## config.mk

```make
export PLATFORM = asap7
export DESIGN_NAME = ccx_ic_xbar_router
export DESIGN_NICKNAME = d
export VERILOG_FILES = /design/src/rtl/ccx_ic_xbar_router.sv
export SDC_FILE = /design/constraint.sdc
export NUM_CORES = 1
export LEC_CHECK = 0
export BUFFER_PORTS_ARGS = -buffer_cell BUFx2_ASAP7_75t_R
export CORE_AREA = 1 1 16.1 16.3
export CORNER = BC
export CTS_CLUSTER_SIZE = 30
export DETAILED_ROUTE_END_ITERATION = 16
export DIE_AREA = 0 0 17.1 17.3
export PLACE_DENSITY = 0.65
export SLEW_MARGIN = 0
export SYNTH_ARGS = -nofsm -noshare
export SYNTH_HDL_FRONTEND = slang
export SYNTH_SLANG_ARGS = --single-unit
```

## constraint.sdc

```tcl
# times in ps, capacitances in fF
create_clock -name g_clk -period 410 [get_ports g_clk]
set_input_delay 0 -clock g_clk [delete_from_list [all_inputs] [get_ports g_clk]]
set_output_delay 0 -clock g_clk [all_outputs]
set_load 10 [all_outputs]
```

## src/rtl/ccx_ic_xbar_router.sv

```systemverilog
// Core-complex request router: one core port decoded onto NT memory targets with
// in-order response return, an internal error responder for unmapped addresses and stray-response detection.
module ccx_ic_xbar_router #(
    parameter int unsigned AW      = 39,
    parameter int unsigned DW      = 64,
    parameter int unsigned NT      = 3,
    parameter int unsigned MAX_OUT = 4,
    parameter logic [NT*AW-1:0] T_BASE = {39'h00_1000_0000, 39'h00_0001_0000, 39'h00_0000_0000},
    parameter logic [NT*AW-1:0] T_MASK = {39'h7F_F000_0000, 39'h7F_FFFF_0000, 39'h7F_FFFF_FC00}
) (
    input  logic             g_clk,
    input  logic             g_reset,
    input  logic             c_req,
    output logic             c_gnt,
    input  logic [AW-1:0]    c_addr,
    input  logic             c_wen,
    input  logic [DW/8-1:0]  c_strb,
    input  logic [DW-1:0]    c_wdata,
    output logic             c_rsp_valid,
    output logic [DW-1:0]    c_rdata,
    output logic             c_err,
    output logic [NT-1:0]    t_req,
    input  logic [NT-1:0]    t_gnt,
    output logic [AW-1:0]    t_addr,
    output logic             t_wen,
    output logic [DW/8-1:0]  t_strb,
    output logic [DW-1:0]    t_wdata,
    input  logic [NT-1:0]    t_rsp_valid,
    input  logic [NT*DW-1:0] t_rdata,
    input  logic [NT-1:0]    t_err,
    output logic             protocol_err
);

    localparam int unsigned SW = $clog2(NT + 1);
    localparam int unsigned CW = $clog2(MAX_OUT + 1);
    localparam logic [SW-1:0] NONE = SW'(NT);

    logic [CW-1:0] cnt;
    logic [SW-1:0] last;
    logic          err_pend;

    logic [SW-1:0] sel;
    logic          allow;
    logic          tgt_gnt;
    logic          tgt_rsp;
    logic [DW-1:0] tgt_rdata;
    logic          tgt_err;
    logic          stray;

    assign t_addr  = c_addr;
    assign t_wen   = c_wen;
    assign t_strb  = c_strb;
    assign t_wdata = c_wdata;

    // Address decode: lowest-indexed matching target wins.
    always_comb begin
        sel = NONE;
        for (int i = int'(NT) - 1; i >= 0; i--) begin
            if ((c_addr & T_MASK[i*AW +: AW]) == T_BASE[i*AW +: AW]) sel = SW'(i);
        end
    end

    // Per-target muxes for the request grant (by sel) and response (by last).
    always_comb begin
        tgt_gnt   = 1'b0;
        tgt_rsp   = 1'b0;
        tgt_rdata = '0;
        tgt_err   = 1'b0;
        stray     = 1'b0;
        for (int i = 0; i < int'(NT); i++) begin
            if (sel == SW'(i)) tgt_gnt = t_gnt[i];
            if (last == SW'(i)) begin
                tgt_rsp   = t_rsp_valid[i];
                tgt_rdata = t_rdata[i*DW +: DW];
                tgt_err   = t_err[i];
            end
            if (t_rsp_valid[i] && (cnt == '0 || last != SW'(i))) stray = 1'b1;
        end
    end

    // Only the target already in flight may take more requests, keeping responses ordered.
    assign allow = (cnt == '0) || ((sel == last) && (cnt < CW'(MAX_OUT)));

    always_comb begin
        t_req       = '0;
        c_gnt       = 1'b0;
        c_rsp_valid = 1'b0;
        c_rdata     = '0;
        c_err       = 1'b0;
        if (!g_reset) begin
            for (int i = 0; i < int'(NT); i++) begin
                t_req[i] = c_req && allow && (sel == SW'(i));
            end
            c_gnt       = c_req && allow && ((sel == NONE) ? 1'b1 : tgt_gnt);
            c_rsp_valid = (cnt != '0) && ((last == NONE) ? err_pend : tgt_rsp);
            if (c_rsp_valid) begin
                c_rdata = (last == NONE) ? '0 : tgt_rdata;
                c_err   = (last == NONE) ? 1'b1 : tgt_err;
            end
        end
    end

    // Outstanding-transaction bookkeeping.
    always_ff @(posedge g_clk) begin
        if (g_reset) begin
            cnt          <= '0;
            last         <= NONE;
            err_pend     <= 1'b0;
            protocol_err <= 1'b0;
        end else begin
            if (c_gnt && !c_rsp_valid) begin
                cnt <= cnt + CW'(1);
            end else if (!c_gnt && c_rsp_valid) begin
                cnt <= cnt - CW'(1);
            end
            if (c_gnt) last <= sel;
            err_pend <= c_gnt && (sel == NONE);
            if (stray) protocol_err <= 1'b1;
        end
    end

endmodule

```

==> results of run 1 <==
## registers in the layout, summed over array words and instances, names as in the netlist
signal	cells
err_pend	1
last	2
protocol_err	1
cnt	3
## worst paths after layout
| check | from | end | slack [ps] | cells after the start |
|---|---|---|---|---|
| worst min register to register | cnt[1] | cnt[1] | 52 | 1 |
| worst max register to register | last[0] | cnt[1] | 157 | 9 |
| worst min-delay path | c_wdata[10] | t_wdata[10] | 0.2 | 0 |
| worst max-delay path | last[0] | c_rdata[4] | 114 | 5 |
## kinds of logic after synthesis
| group | after synthesis | synth area share |
|---|---|---|
| AND/OR/NAND/NOR | 171 | 0.332 |
| buffers and inverters | 162 | 0.249 |
| AO/OA/AOI/OAI | 150 | 0.364 |
| flip-flops | 7 | 0.0445 |
| XOR/XNOR | 3 | 0.0108 |
## power by group through the flow
stage | combinational, W | sequential (W) | clock (W)
after CTS | 0.000303 | 0.0000412 | 0.0000312
after detailed placement | 0.000301 | 0.0000419 | 0
after global routing | 0.000313 | 0.0000417 | 0.0000322
after global placement | 0.000301 | 0.0000419 | 0
final | 0.000301 | 0.0000413 | 0.0000310
after floorplan | 0.000297 | 0.0000428 | 0
## per-stage QoR
| step | hold slack, ps | util | total power (W) | worst slack (ps) | area [um2] |
|---|---|---|---|---|---|
| after CTS | 0.205 | 0.280 | 0.000375 | 109 | 63.7 |
| final | 0.202 | 0.280 | 0.000374 | 114 | 63.7 |
| after floorplan | 12.4 | - | 0.000340 | 189 | 45.9 |
| after detailed placement | 0.205 | 0.277 | 0.000343 | 146 | 63.1 |
| after global placement | 0.205 | 0.277 | 0.000343 | 146 | 63.1 |
| after global routing | 0.228 | 0.280 | 0.000387 | 100 | 63.7 |
## cell usage in the layout (no fill, tap or decap)
cell      synthesis  layout
AND2x2          135     135
AND3x1            4       4
AND4x1            1       1
AO21x1           69      69
AO21x2            2       2
AO221x1           1       1
AO22x1           64      64
AOI211x1          1       1
AOI21x1           3       3
BUFx2           148     337
BUFx3             0       4
BUFx4             0       3
BUFx6f            0       1
DFFHQNx1          7       7
INVx1            13      12
INVx2             1       2
NAND2x1           6       6
NOR2x1            2       2
NOR3x1            1       1
OA211x2           3       3
OA21x2            3       3
OA222x2           1       1
OA31x2            2       2
OAI21x1           1       1
OR2x2             2       2
OR3x1            10      10
OR4x1             7       7
OR4x2             1       1
OR5x1             2       2
XNOR2x1           1       1
XNOR2x2           2       2
## layer usage
layer / wire length, um / vias up / track usage / share of wire
M1: - / 1972 / - / -
M2: 608 / 2365 / 0.140 / 0.33
M3: 677 / 521 / 0.113 / 0.37
M4: 263 / 252 / 0.0385 / 0.14
M5: 207 / 84 / 0.0405 / 0.11
M6: 59 / 2 / 0.0236 / 0.032
M7: 0 / - / 0 / 0
## final cells by class
type / count / area [um2]
clock buffers: 4 / 0.379
fillers: 1102 / 164
inverters: 14 / 0.642
multi-input cells: 324 / 32.4
flip-flops and latches: 7 / 2.04
well taps: 112 / 3.27
repair buffers: 341 / 25.0
## repair_timing
item                                   in CTS  in global routing
hold buffers                                4                  0
resized for setup                           0                  0
endpoints found under the hold margin       3                  0
==> results by group, run 1 <==
Timing
  – Worst Skew: 0.928 ps
  – Max Clock Freq: 3380 MHz
  – Worst slew pin tran: 184 ps
  – Endpoints failing hold: 0
  – Slew Limit Fails: 0
  – Final setup viols: 0
  – Slew headroom: 0.426
  – Post-layout minimum cycle time: 296 ps
  – Final setup TNS: 0 ps
  – Tcrit/Tclk final: 0.722
  – Unrepaired setup endpoints after global routing: no

Floorplan
  – Die H: 17.3 um
  – I/O pins: 499
  – Initial Util: 0.201
  – Total die area: 296 um2
  – Core area: 228 um2
  – Die Span X: 17.1 um
  – # rows: 56

Min path
  – Min-delay worst type: in2out

Synthesis
  – Synth cell count leaders: BUFx2 (148), AND2x2 (135), AO21x1 (69)
  – Leading post-synthesis cells by cell area: AND2x2 (26%), BUFx2 (24%), AO22x1 (18%)
  – Post-synthesis cell count: 493
  – Post-synth cell types: 28
  – Post-Syn Nets: 809
  – Largest area contributor in the netlist: AND2x2
  – Synth Area per Inst: 0.0931 um2
  – YS warnings: 1
  – Ys async rst share: 0
  – Post-Synthesis Cell Area: 45.9 um2
  – Most numerous cell in the Yosys netlist: BUFx2
  – Main synth FF type: DFFHQNx1
  – Synth top area share: 0.257
  – Post-synthesis register bit count: 7
  – Sequential area share after synthesis: 0.0445

Placement
  – Routability cong.: 0.600
  – PortBufs: 332
  – Inst Count DP: 794
  – Post-detail-place hpwl: 1500 um

Global route
  – Gr usage total: 0.0694
  – Gr ovfl total: 0
  – Global-route wire length before repair: 2680 um
  – Vias in the first global route: 5109
  – Largest net degree at the start of global routing: 72

Power and ir drop
  – Sequential power share: 0.110
  – Clock group share of total power: 0.083
  – PwrDens: 5860 nW/um2
  – Switching power: 0.000185 W
  – Internal Power: 0.000189 W
  – Logic pwr share: 0.807
  – VDD IR max: 2.05 mV
  – Leakage Power: 40.2 nW
  – Switching share of power: 0.495

Worst setup path
  – Crit Path Class: reg2out
  – Critical path endpoint category: primary output
  – Crit path max fanout: 71
  – Slowest-stage cell, CP: AND2x2
  – CP cell instances: BUFx6f > AND2x2 > AO22x1 > AND2x2 > BUFx2
  – Critical path data arrival time: 296 ps
  – Required @ worst endpoint: 410 ps
  – CP peak stage delay: 59 ps
  – CP top delay family: simple AND/OR/NAND/NOR gates
  – Crit path top cell by count: AND2x2
  – CP startpoint kind: register
  – WP buf/inv: 2

CTS
  – TritonCTS Buffers: 3
  – Clk sink count: 7
  – Setup bufs post-CTS: 0
  – Insertion delay to the later sink of the worst-skew pair: 35 ps
  – Clk pin slew, worst setup/hold paths: 10 ps
  – CTS Buffer Depth: 2
  – Clk root buf: BUFx4
  – CTS tree: done
  – H-Tree Depth: 1

Drt
  – First drt pass iteration count: 3
  – Via count: 5196
  – Wire per inst: 2.26 um
  – Antenna Nets Post-Route: 0
  – Wirelength, routed: 1820 um
  – Detailed Route Iter0 Violations: 95
  – Routed vias/inst: 6.48
  – Drc violations: 0

Job
  – Max cap viols: 0

Run status
  – Run status: finished, final reports clean

Finish
  – Non-Filler Instances: 802
  – Inserted Diodes: 0
  – Fraction of layout cells with a size suffix above 1: 0.722
  – Layout area overhead: 38.9%
  – Nets: 1007
No activity file was read; power rests on OpenSTA's default activity.
==> inputs of run 2 (changes only) <==
--- a/config.mk
+++ b/config.mk
@@ -11,7 +11,7 @@
 export CTS_CLUSTER_SIZE = 30
 export DETAILED_ROUTE_END_ITERATION = 16
 export DIE_AREA = 0 0 17.1 17.3
-export PLACE_DENSITY = 0.65
+export PLACE_DENSITY = 0.67
 export SLEW_MARGIN = 0
 export SYNTH_ARGS = -nofsm -noshare
 export SYNTH_HDL_FRONTEND = slang
==> constraint.sdc (replaced) <==
# times in ps, capacitances in fF
create_clock -name g_clk -period 250 [get_ports g_clk]
set_input_delay 0 -clock g_clk [delete_from_list [all_inputs] [get_ports g_clk]]
set_output_delay 0 -clock g_clk [all_outputs]
set_load 10 [all_outputs]
==> run 2 against run 1 <==
  * The flow now finishes with violations (negative setup slack)
  * Worst setup slack lost 120 ps
  * Via count grew 2.5%
  * Register-to-register slack lost 120 ps
  * Non-clock buffer count grew 7
  * Critical path depth grew 2
  * Clock skew shrank 0.21 ps
  * Combinational power grew 71%
  * Total power grew 69%
  * Utilization grew 0.60 points
  * Cell area grew 2.1%
==> results by group, run 2 (synthesized netlist as in run 1, its figures left out) <==
Floorplan
  – Die Span X: 17.1 um
  – Total die area: 296 um2
  – Die H: 17.3 um
  – Core area: 228 um2
  – I/O pins: 499
  – # rows: 56
  – Initial Util: 0.201

Placement
  – Post-detail-place hpwl: 1560 um
  – Setup WS pre-CTS: 18.5 ps
  – Placement Cell Area: 63.8 um2
  – PortBufs: 332
  – Routability cong.: 0.631

Finish
  – Post-route cell area: 65.1 um2
  – Largest register FFs: 3
  – Commonest non-fill, non-tap cells in the layout: BUFx2 (335), AND2x2 (131), AO21x1 (68), AO22x1 (64), INVx1 (12)
  – Layout area overhead: 41.9%
  – Reg area: 2.06 um2
  – Biggest register: cnt
  – Commonest non-fill, non-tap cell in the layout: BUFx2
  – Footprint of the multi-input gates: 32.9 um2
  – Fill count: 1101
  – Fraction of layout cells with a size suffix above 1: 0.730
  – Regs by FF count: cnt x3, last x2
  – Post-layout util: 0.286
  – Inserted Diodes: 0
  – Nets: 1014

Timing
  – Final setup viols: 16
  – Max Clock Freq: 3970 MHz
  – Final setup TNS: -13.4 ps
  – Tcrit/Tclk final: 1.01
  – Slew Limit Fails: 0
  – Slew headroom: 0.653
  – Worst slew pin tran: 111 ps
  – Endpoints failing hold: 0
  – Setup ws final: -1.70 ps
  – Post-layout minimum cycle time: 252 ps
  – Worst Skew: 0.716 ps
  – Unrepaired setup endpoints after global routing: yes

Drt
  – Wire length on M4: 258 um
  – Antenna Nets Post-Route: 0
  – Routed vias/inst: 6.58
  – First drt pass iteration count: 4
  – Drc violations: 0
  – Via count: 5326
  – Wire per inst: 2.29 um
  – M2 WL: 653 um
  – Routed wl M3: 682 um
  – Detailed Route Iter0 Violations: 92
  – Wirelength, routed: 1850 um

Worst setup path
  – Required @ worst endpoint: 250 ps
  – RR Startpoint: last[0]
  – Crit path max fanout: 39
  – CP peak stage delay: 52 ps
  – CP startpoint kind: register
  – Critical path endpoint category: primary output
  – Slowest-stage cell, CP: DFFHQNx2
  – CP cell instances: NAND2x1 > OA211x2 > AO21x2 > NOR3x2 > BUFx6f > AND2x2 > BUFx2
  – Reg2reg path depth: 8
  – Crit Path Class: reg2out
  – Critical path data arrival time: 252 ps
  – Worst r2r dst: cnt[0]
  – Flop2flop setup slack: 37 ps

Min path
  – Hold path endpoint: t_wdata[22]
  – Hold Path Depth: 0
  – Min-delay worst type: in2out
  – Min-Delay Startpoint: c_wdata[22]

CTS
  – Clk pin slew, worst setup/hold paths: 9 ps
  – TritonCTS Buffers: 3
  – H-Tree Depth: 1
  – Insertion delay to the later sink of the worst-skew pair: 34 ps
  – CTS tree: done
  – Clk root buf: BUFx4
  – CTS Buffer Depth: 2
  – Clk sink count: 7

Run status
  – Run status: finished with violations
  – Failing checks: negative setup slack

Global route
  – Gr usage total: 0.0702
  – Gr ovfl total: 0
  – Vias in the first global route: 5221
  – Largest net degree at the start of global routing: 70
  – Global-route wire length before repair: 2700 um

Power and ir drop
  – VDD IR max: 2.95 mV
  – Leakage Power: 41.9 nW
  – PwrDens: 9680 nW/um2
  – Final Power: 0.000630 W

Job
  – Max cap viols: 0
==> run 2: cell types whose count changed in the layout (fill, tap and decap cells not counted), moves of 2 or more <==
cell    change
BUFx6f      +3
BUFx2       -2
AND2x4      +4
BUFx4f      +3
AND2x2      -4
BUFx3       +3
==> run 2: repair_timing <==
item	CTS	global route
endpoints found under the hold margin	3	0
hold buffers	4	0
resized for setup	5	8
pin swaps	1	2
setup buffers	1	0
endpoints found under the setup margin	62	38
==> run 2: worst max path at each step <==
| stage | start | endpoint | slack [ps] | cells after the start |
|---|---|---|---|---|
| floorplan | last[1] | c_rdata[0] | 29 | 7 |
| global placement | last[0] | c_rdata[15] | 20 | 7 |
| detailed placement | last[0] | c_rdata[0] | 19 | 7 |
| CTS | last[0] | c_rdata[0] | 3 | 7 |
| global route | last[0] | c_rdata[15] | -9 | 7 |
| finish | last[0] | c_rdata[11] | -2 | 7 |
==> run 2: through the flow <==
stage	cells	hold WS, ps
2_1_floorplan	493	12.4
3_3_place_gp	800	0.205
3_5_place_dp	800	0.205
4_1_cts	809	0.205
5_1_grt	809	0.220
6_report	809	0.202
==> run 2: layer usage <==
| metal | vias to the layer above | part of all wire | track usage |
|---|---|---|---|
| M7 | - | 0 | 0 |
| M6 | 4 | 0.030 | 0.0227 |
| M5 | 68 | 0.11 | 0.0404 |
| M4 | 279 | 0.14 | 0.0333 |
| M3 | 524 | 0.37 | 0.112 |
| M2 | 2466 | 0.35 | 0.151 |
| M1 | 1985 | - | - |
==> run 2: cell type report <==
cell class,count,share of cell area
sequential,7,0.0316
multi-input combinational,324,0.505
timing repair buffer,348,0.398
inverter,14,0.00985
clock buffer,4,0.00582
tap,112,0.0502
==> run 2: power by group <==
group,internal (W),switching (W)
Clock,0.0000335,0.0000152
Sequential,0.0000590,0.00000876
Combinational,0.000226,0.000288
Total,0.000318,0.000312
==> run 2: worst max-delay path, delay by kind of cell (launching register included) <==
kind / cells / cell delay, ps
flip-flops: 1 / 52
AND/OR/NAND/NOR: 3 / 58
AO/OA/AOI/OAI: 2 / 38
buffers and inverters: 2 / 46
==> inputs of run 3 (changes only) <==
--- a/config.mk
+++ b/config.mk
@@ -11,6 +11,7 @@
 export CTS_CLUSTER_SIZE = 30
 export DETAILED_ROUTE_END_ITERATION = 16
 export DIE_AREA = 0 0 17.1 17.3
+export GPL_TIMING_DRIVEN = 0
 export PLACE_DENSITY = 0.67
 export SLEW_MARGIN = 0
 export SYNTH_ARGS = -nofsm -noshare
==> run 3 against run 2 <==
  * Worst setup slack better by 8.3 ps
  * Die area unchanged
  * Count of clock-buffer cells in the layout unchanged
  * Global-route usage rose by 1.7 points
  * Combinational power up 37%
  * Critical path depth grew 2
  * Utilization increased by 7.4 points
  * Routed wire length increased by 23%
  * The flow now finishes without violations
  * Cell area increased by 26%
  * Cell count increased by 27%
  * Largest power group unchanged
  * Hold slack improved by 4.4 ps
  * Clock skew increased by 0.12 ps
==> results by group, run 3 (synthesized netlist as in run 1, its figures left out) <==
Run status
  – Run status: finished, final reports clean

Worst setup path
  – Critical path endpoint category: primary output
  – CP startpoint kind: register
  – Required @ worst endpoint: 250 ps
  – WP buf/inv: 4
  – CP peak stage delay: 38 ps
  – CP cell instances: BUFx6f > NAND2x1 > OA211x2 > AO21x2 > NOR3x2 > BUFx6f > BUFx4f > AND2x2 > BUFx4f
  – Slowest-stage cell, CP: DFFHQNx1
  – Critical path data arrival time: 243 ps
  – CP top delay family: buffers and inverters
  – Crit path max fanout: 10
  – Crit Path Class: reg2out

Finish
  – Commonest non-fill, non-tap cell in the layout: BUFx2
  – Non-Filler Instances: 1031
  – Biggest register: cnt
  – Fraction of layout cells with a size suffix above 1: 0.795
  – Commonest non-fill, non-tap cells in the layout: BUFx2 (509), AND2x2 (134), AO21x1 (68), AO22x1 (64), BUFx3 (47)
  – Fill count: 1189
  – Largest register FFs: 3
  – Nets: 1236
  – Inserted Diodes: 0
  – Footprint of the multi-input gates: 32.6 um2
  – Reg area: 2.06 um2
  – Regs by FF count: cnt x3, last x2
  – Layout area overhead: 78.6%

Floorplan
  – I/O pins: 499
  – Die H: 17.3 um
  – Core area: 228 um2
  – Total die area: 296 um2
  – Die Span X: 17.1 um
  – Initial Util: 0.201
  – # rows: 56

Power and ir drop
  – Leakage Power: 53.7 nW
  – VDD IR max: 2.73 mV
  – PwrDens: 10000 nW/um2

CTS
  – H-Tree Depth: 1
  – CTS Buffer Depth: 2
  – Clk sink count: 7
  – TritonCTS Buffers: 3
  – Clk pin slew, worst setup/hold paths: 9 ps
  – Insertion delay to the later sink of the worst-skew pair: 34 ps
  – CTS tree: done
  – Clk root buf: BUFx4

Timing
  – Max Clock Freq: 4110 MHz
  – Slew headroom: 0.869
  – Final setup viols: 0
  – Endpoints failing hold: 0
  – Unrepaired setup endpoints after global routing: yes
  – Worst Skew: 0.834 ps
  – Slew Limit Fails: 0
  – Post-layout minimum cycle time: 243 ps
  – Tcrit/Tclk final: 0.974
  – Final setup TNS: 0 ps
  – Worst slew pin tran: 42.0 ps
  – Setup ws final: 6.60 ps

Placement
  – PortBufs: 414
  – Routability cong.: 0.599
  – Post-detail-place hpwl: 2040 um
  – Inst Count DP: 1019
  – Setup WS pre-CTS: -25.0 ps

Global route
  – Global-route wire length before repair: 3300 um
  – Largest net degree at the start of global routing: 11
  – Vias in the first global route: 6363
  – Gr usage total: 0.0871
  – Gr ovfl total: 0

Drt
  – Detailed Route Iter0 Violations: 90
  – Via count: 6292
  – Wire per inst: 2.22 um
  – Routed vias/inst: 6.10
  – Antenna Nets Post-Route: 0
  – Wirelength, routed: 2280 um
  – Drc violations: 0
  – First drt pass iteration count: 4

Min path
  – Min-delay worst type: in2reg

Job
  – Max cap viols: 0
[run 3: cell count changes in the layout (fill, tap and decap cells not counted), sizes merged]
cell  before  now
BUF      352  574
[run 3: worst paths after layout]
path	startpoint	end	slack (ps)	depth (start not counted)
min reg2reg	cnt[1]	cnt[1]	51	1
max	last[0]	c_rdata[0]	7	9
min	g_reset	cnt[2]	5	4
max reg2reg	last[0]	cnt[0]	40	9
[run 3: worst min-delay path: cells and delay by family]
family	cells	cell delay, ps
buffers and inverters	3	44
AOI/OAI and AO/OA	1	5
[run 3: final cells by class]
cell class	count	share of cell area
multi-input cells	324	0.398
repair buffers	423	0.390
plain buffers	147	0.134
well taps	112	0.0398
flip-flops and latches	7	0.0251
inverters	14	0.00836
clock buffers	4	0.00462
[run 3: what timing repair did]
item	CTS	global route
setup buffers	2	3
hold endpoints to repair	3	0
pin swaps	1	0
gates resized for setup	60	21
endpoints found under the setup margin	66	59
hold buffers	4	0
[run 3: metal layers]
| metal | up-vias | routed length, um | GRT usage |
|---|---|---|---|
| M1 | 2431 | - | - |
| M2 | 2882 | 784 | 0.179 |
| M3 | 681 | 882 | 0.147 |
| M4 | 298 | 353 | 0.0544 |
| M5 | 0 | 264 | 0.0532 |
| M6 | 0 | 0 | 0 |
| M7 | - | 0 | 0 |
[run 3: where the power goes]
part / switching [W] / internal [W] / total [W] / leakage [nW]
clock network: 0.0000162 / 0.0000336 / 0.0000498 / 0.272
logic: 0.000403 / 0.000300 / 0.000703 / 52.3
registers: 0.00000992 / 0.0000597 / 0.0000696 / 1.09
[run 3: metrics by stage]
| step | cell area, um2 | power (W) | utilization | hold WS (ps) |
|---|---|---|---|---|
| detailed placement | 79.3 | 0.000743 | 0.348 | 14.1 |
| global placement | 79.3 | 0.000743 | 0.348 | 13.7 |
| finish | 82.0 | 0.000823 | 0.360 | 4.60 |
| floorplan | 45.9 | 0.000557 | - | 12.4 |
| CTS | 81.2 | 0.000817 | 0.356 | 4.08 |
| global route | 82.0 | 0.000850 | 0.360 | 6.06 |
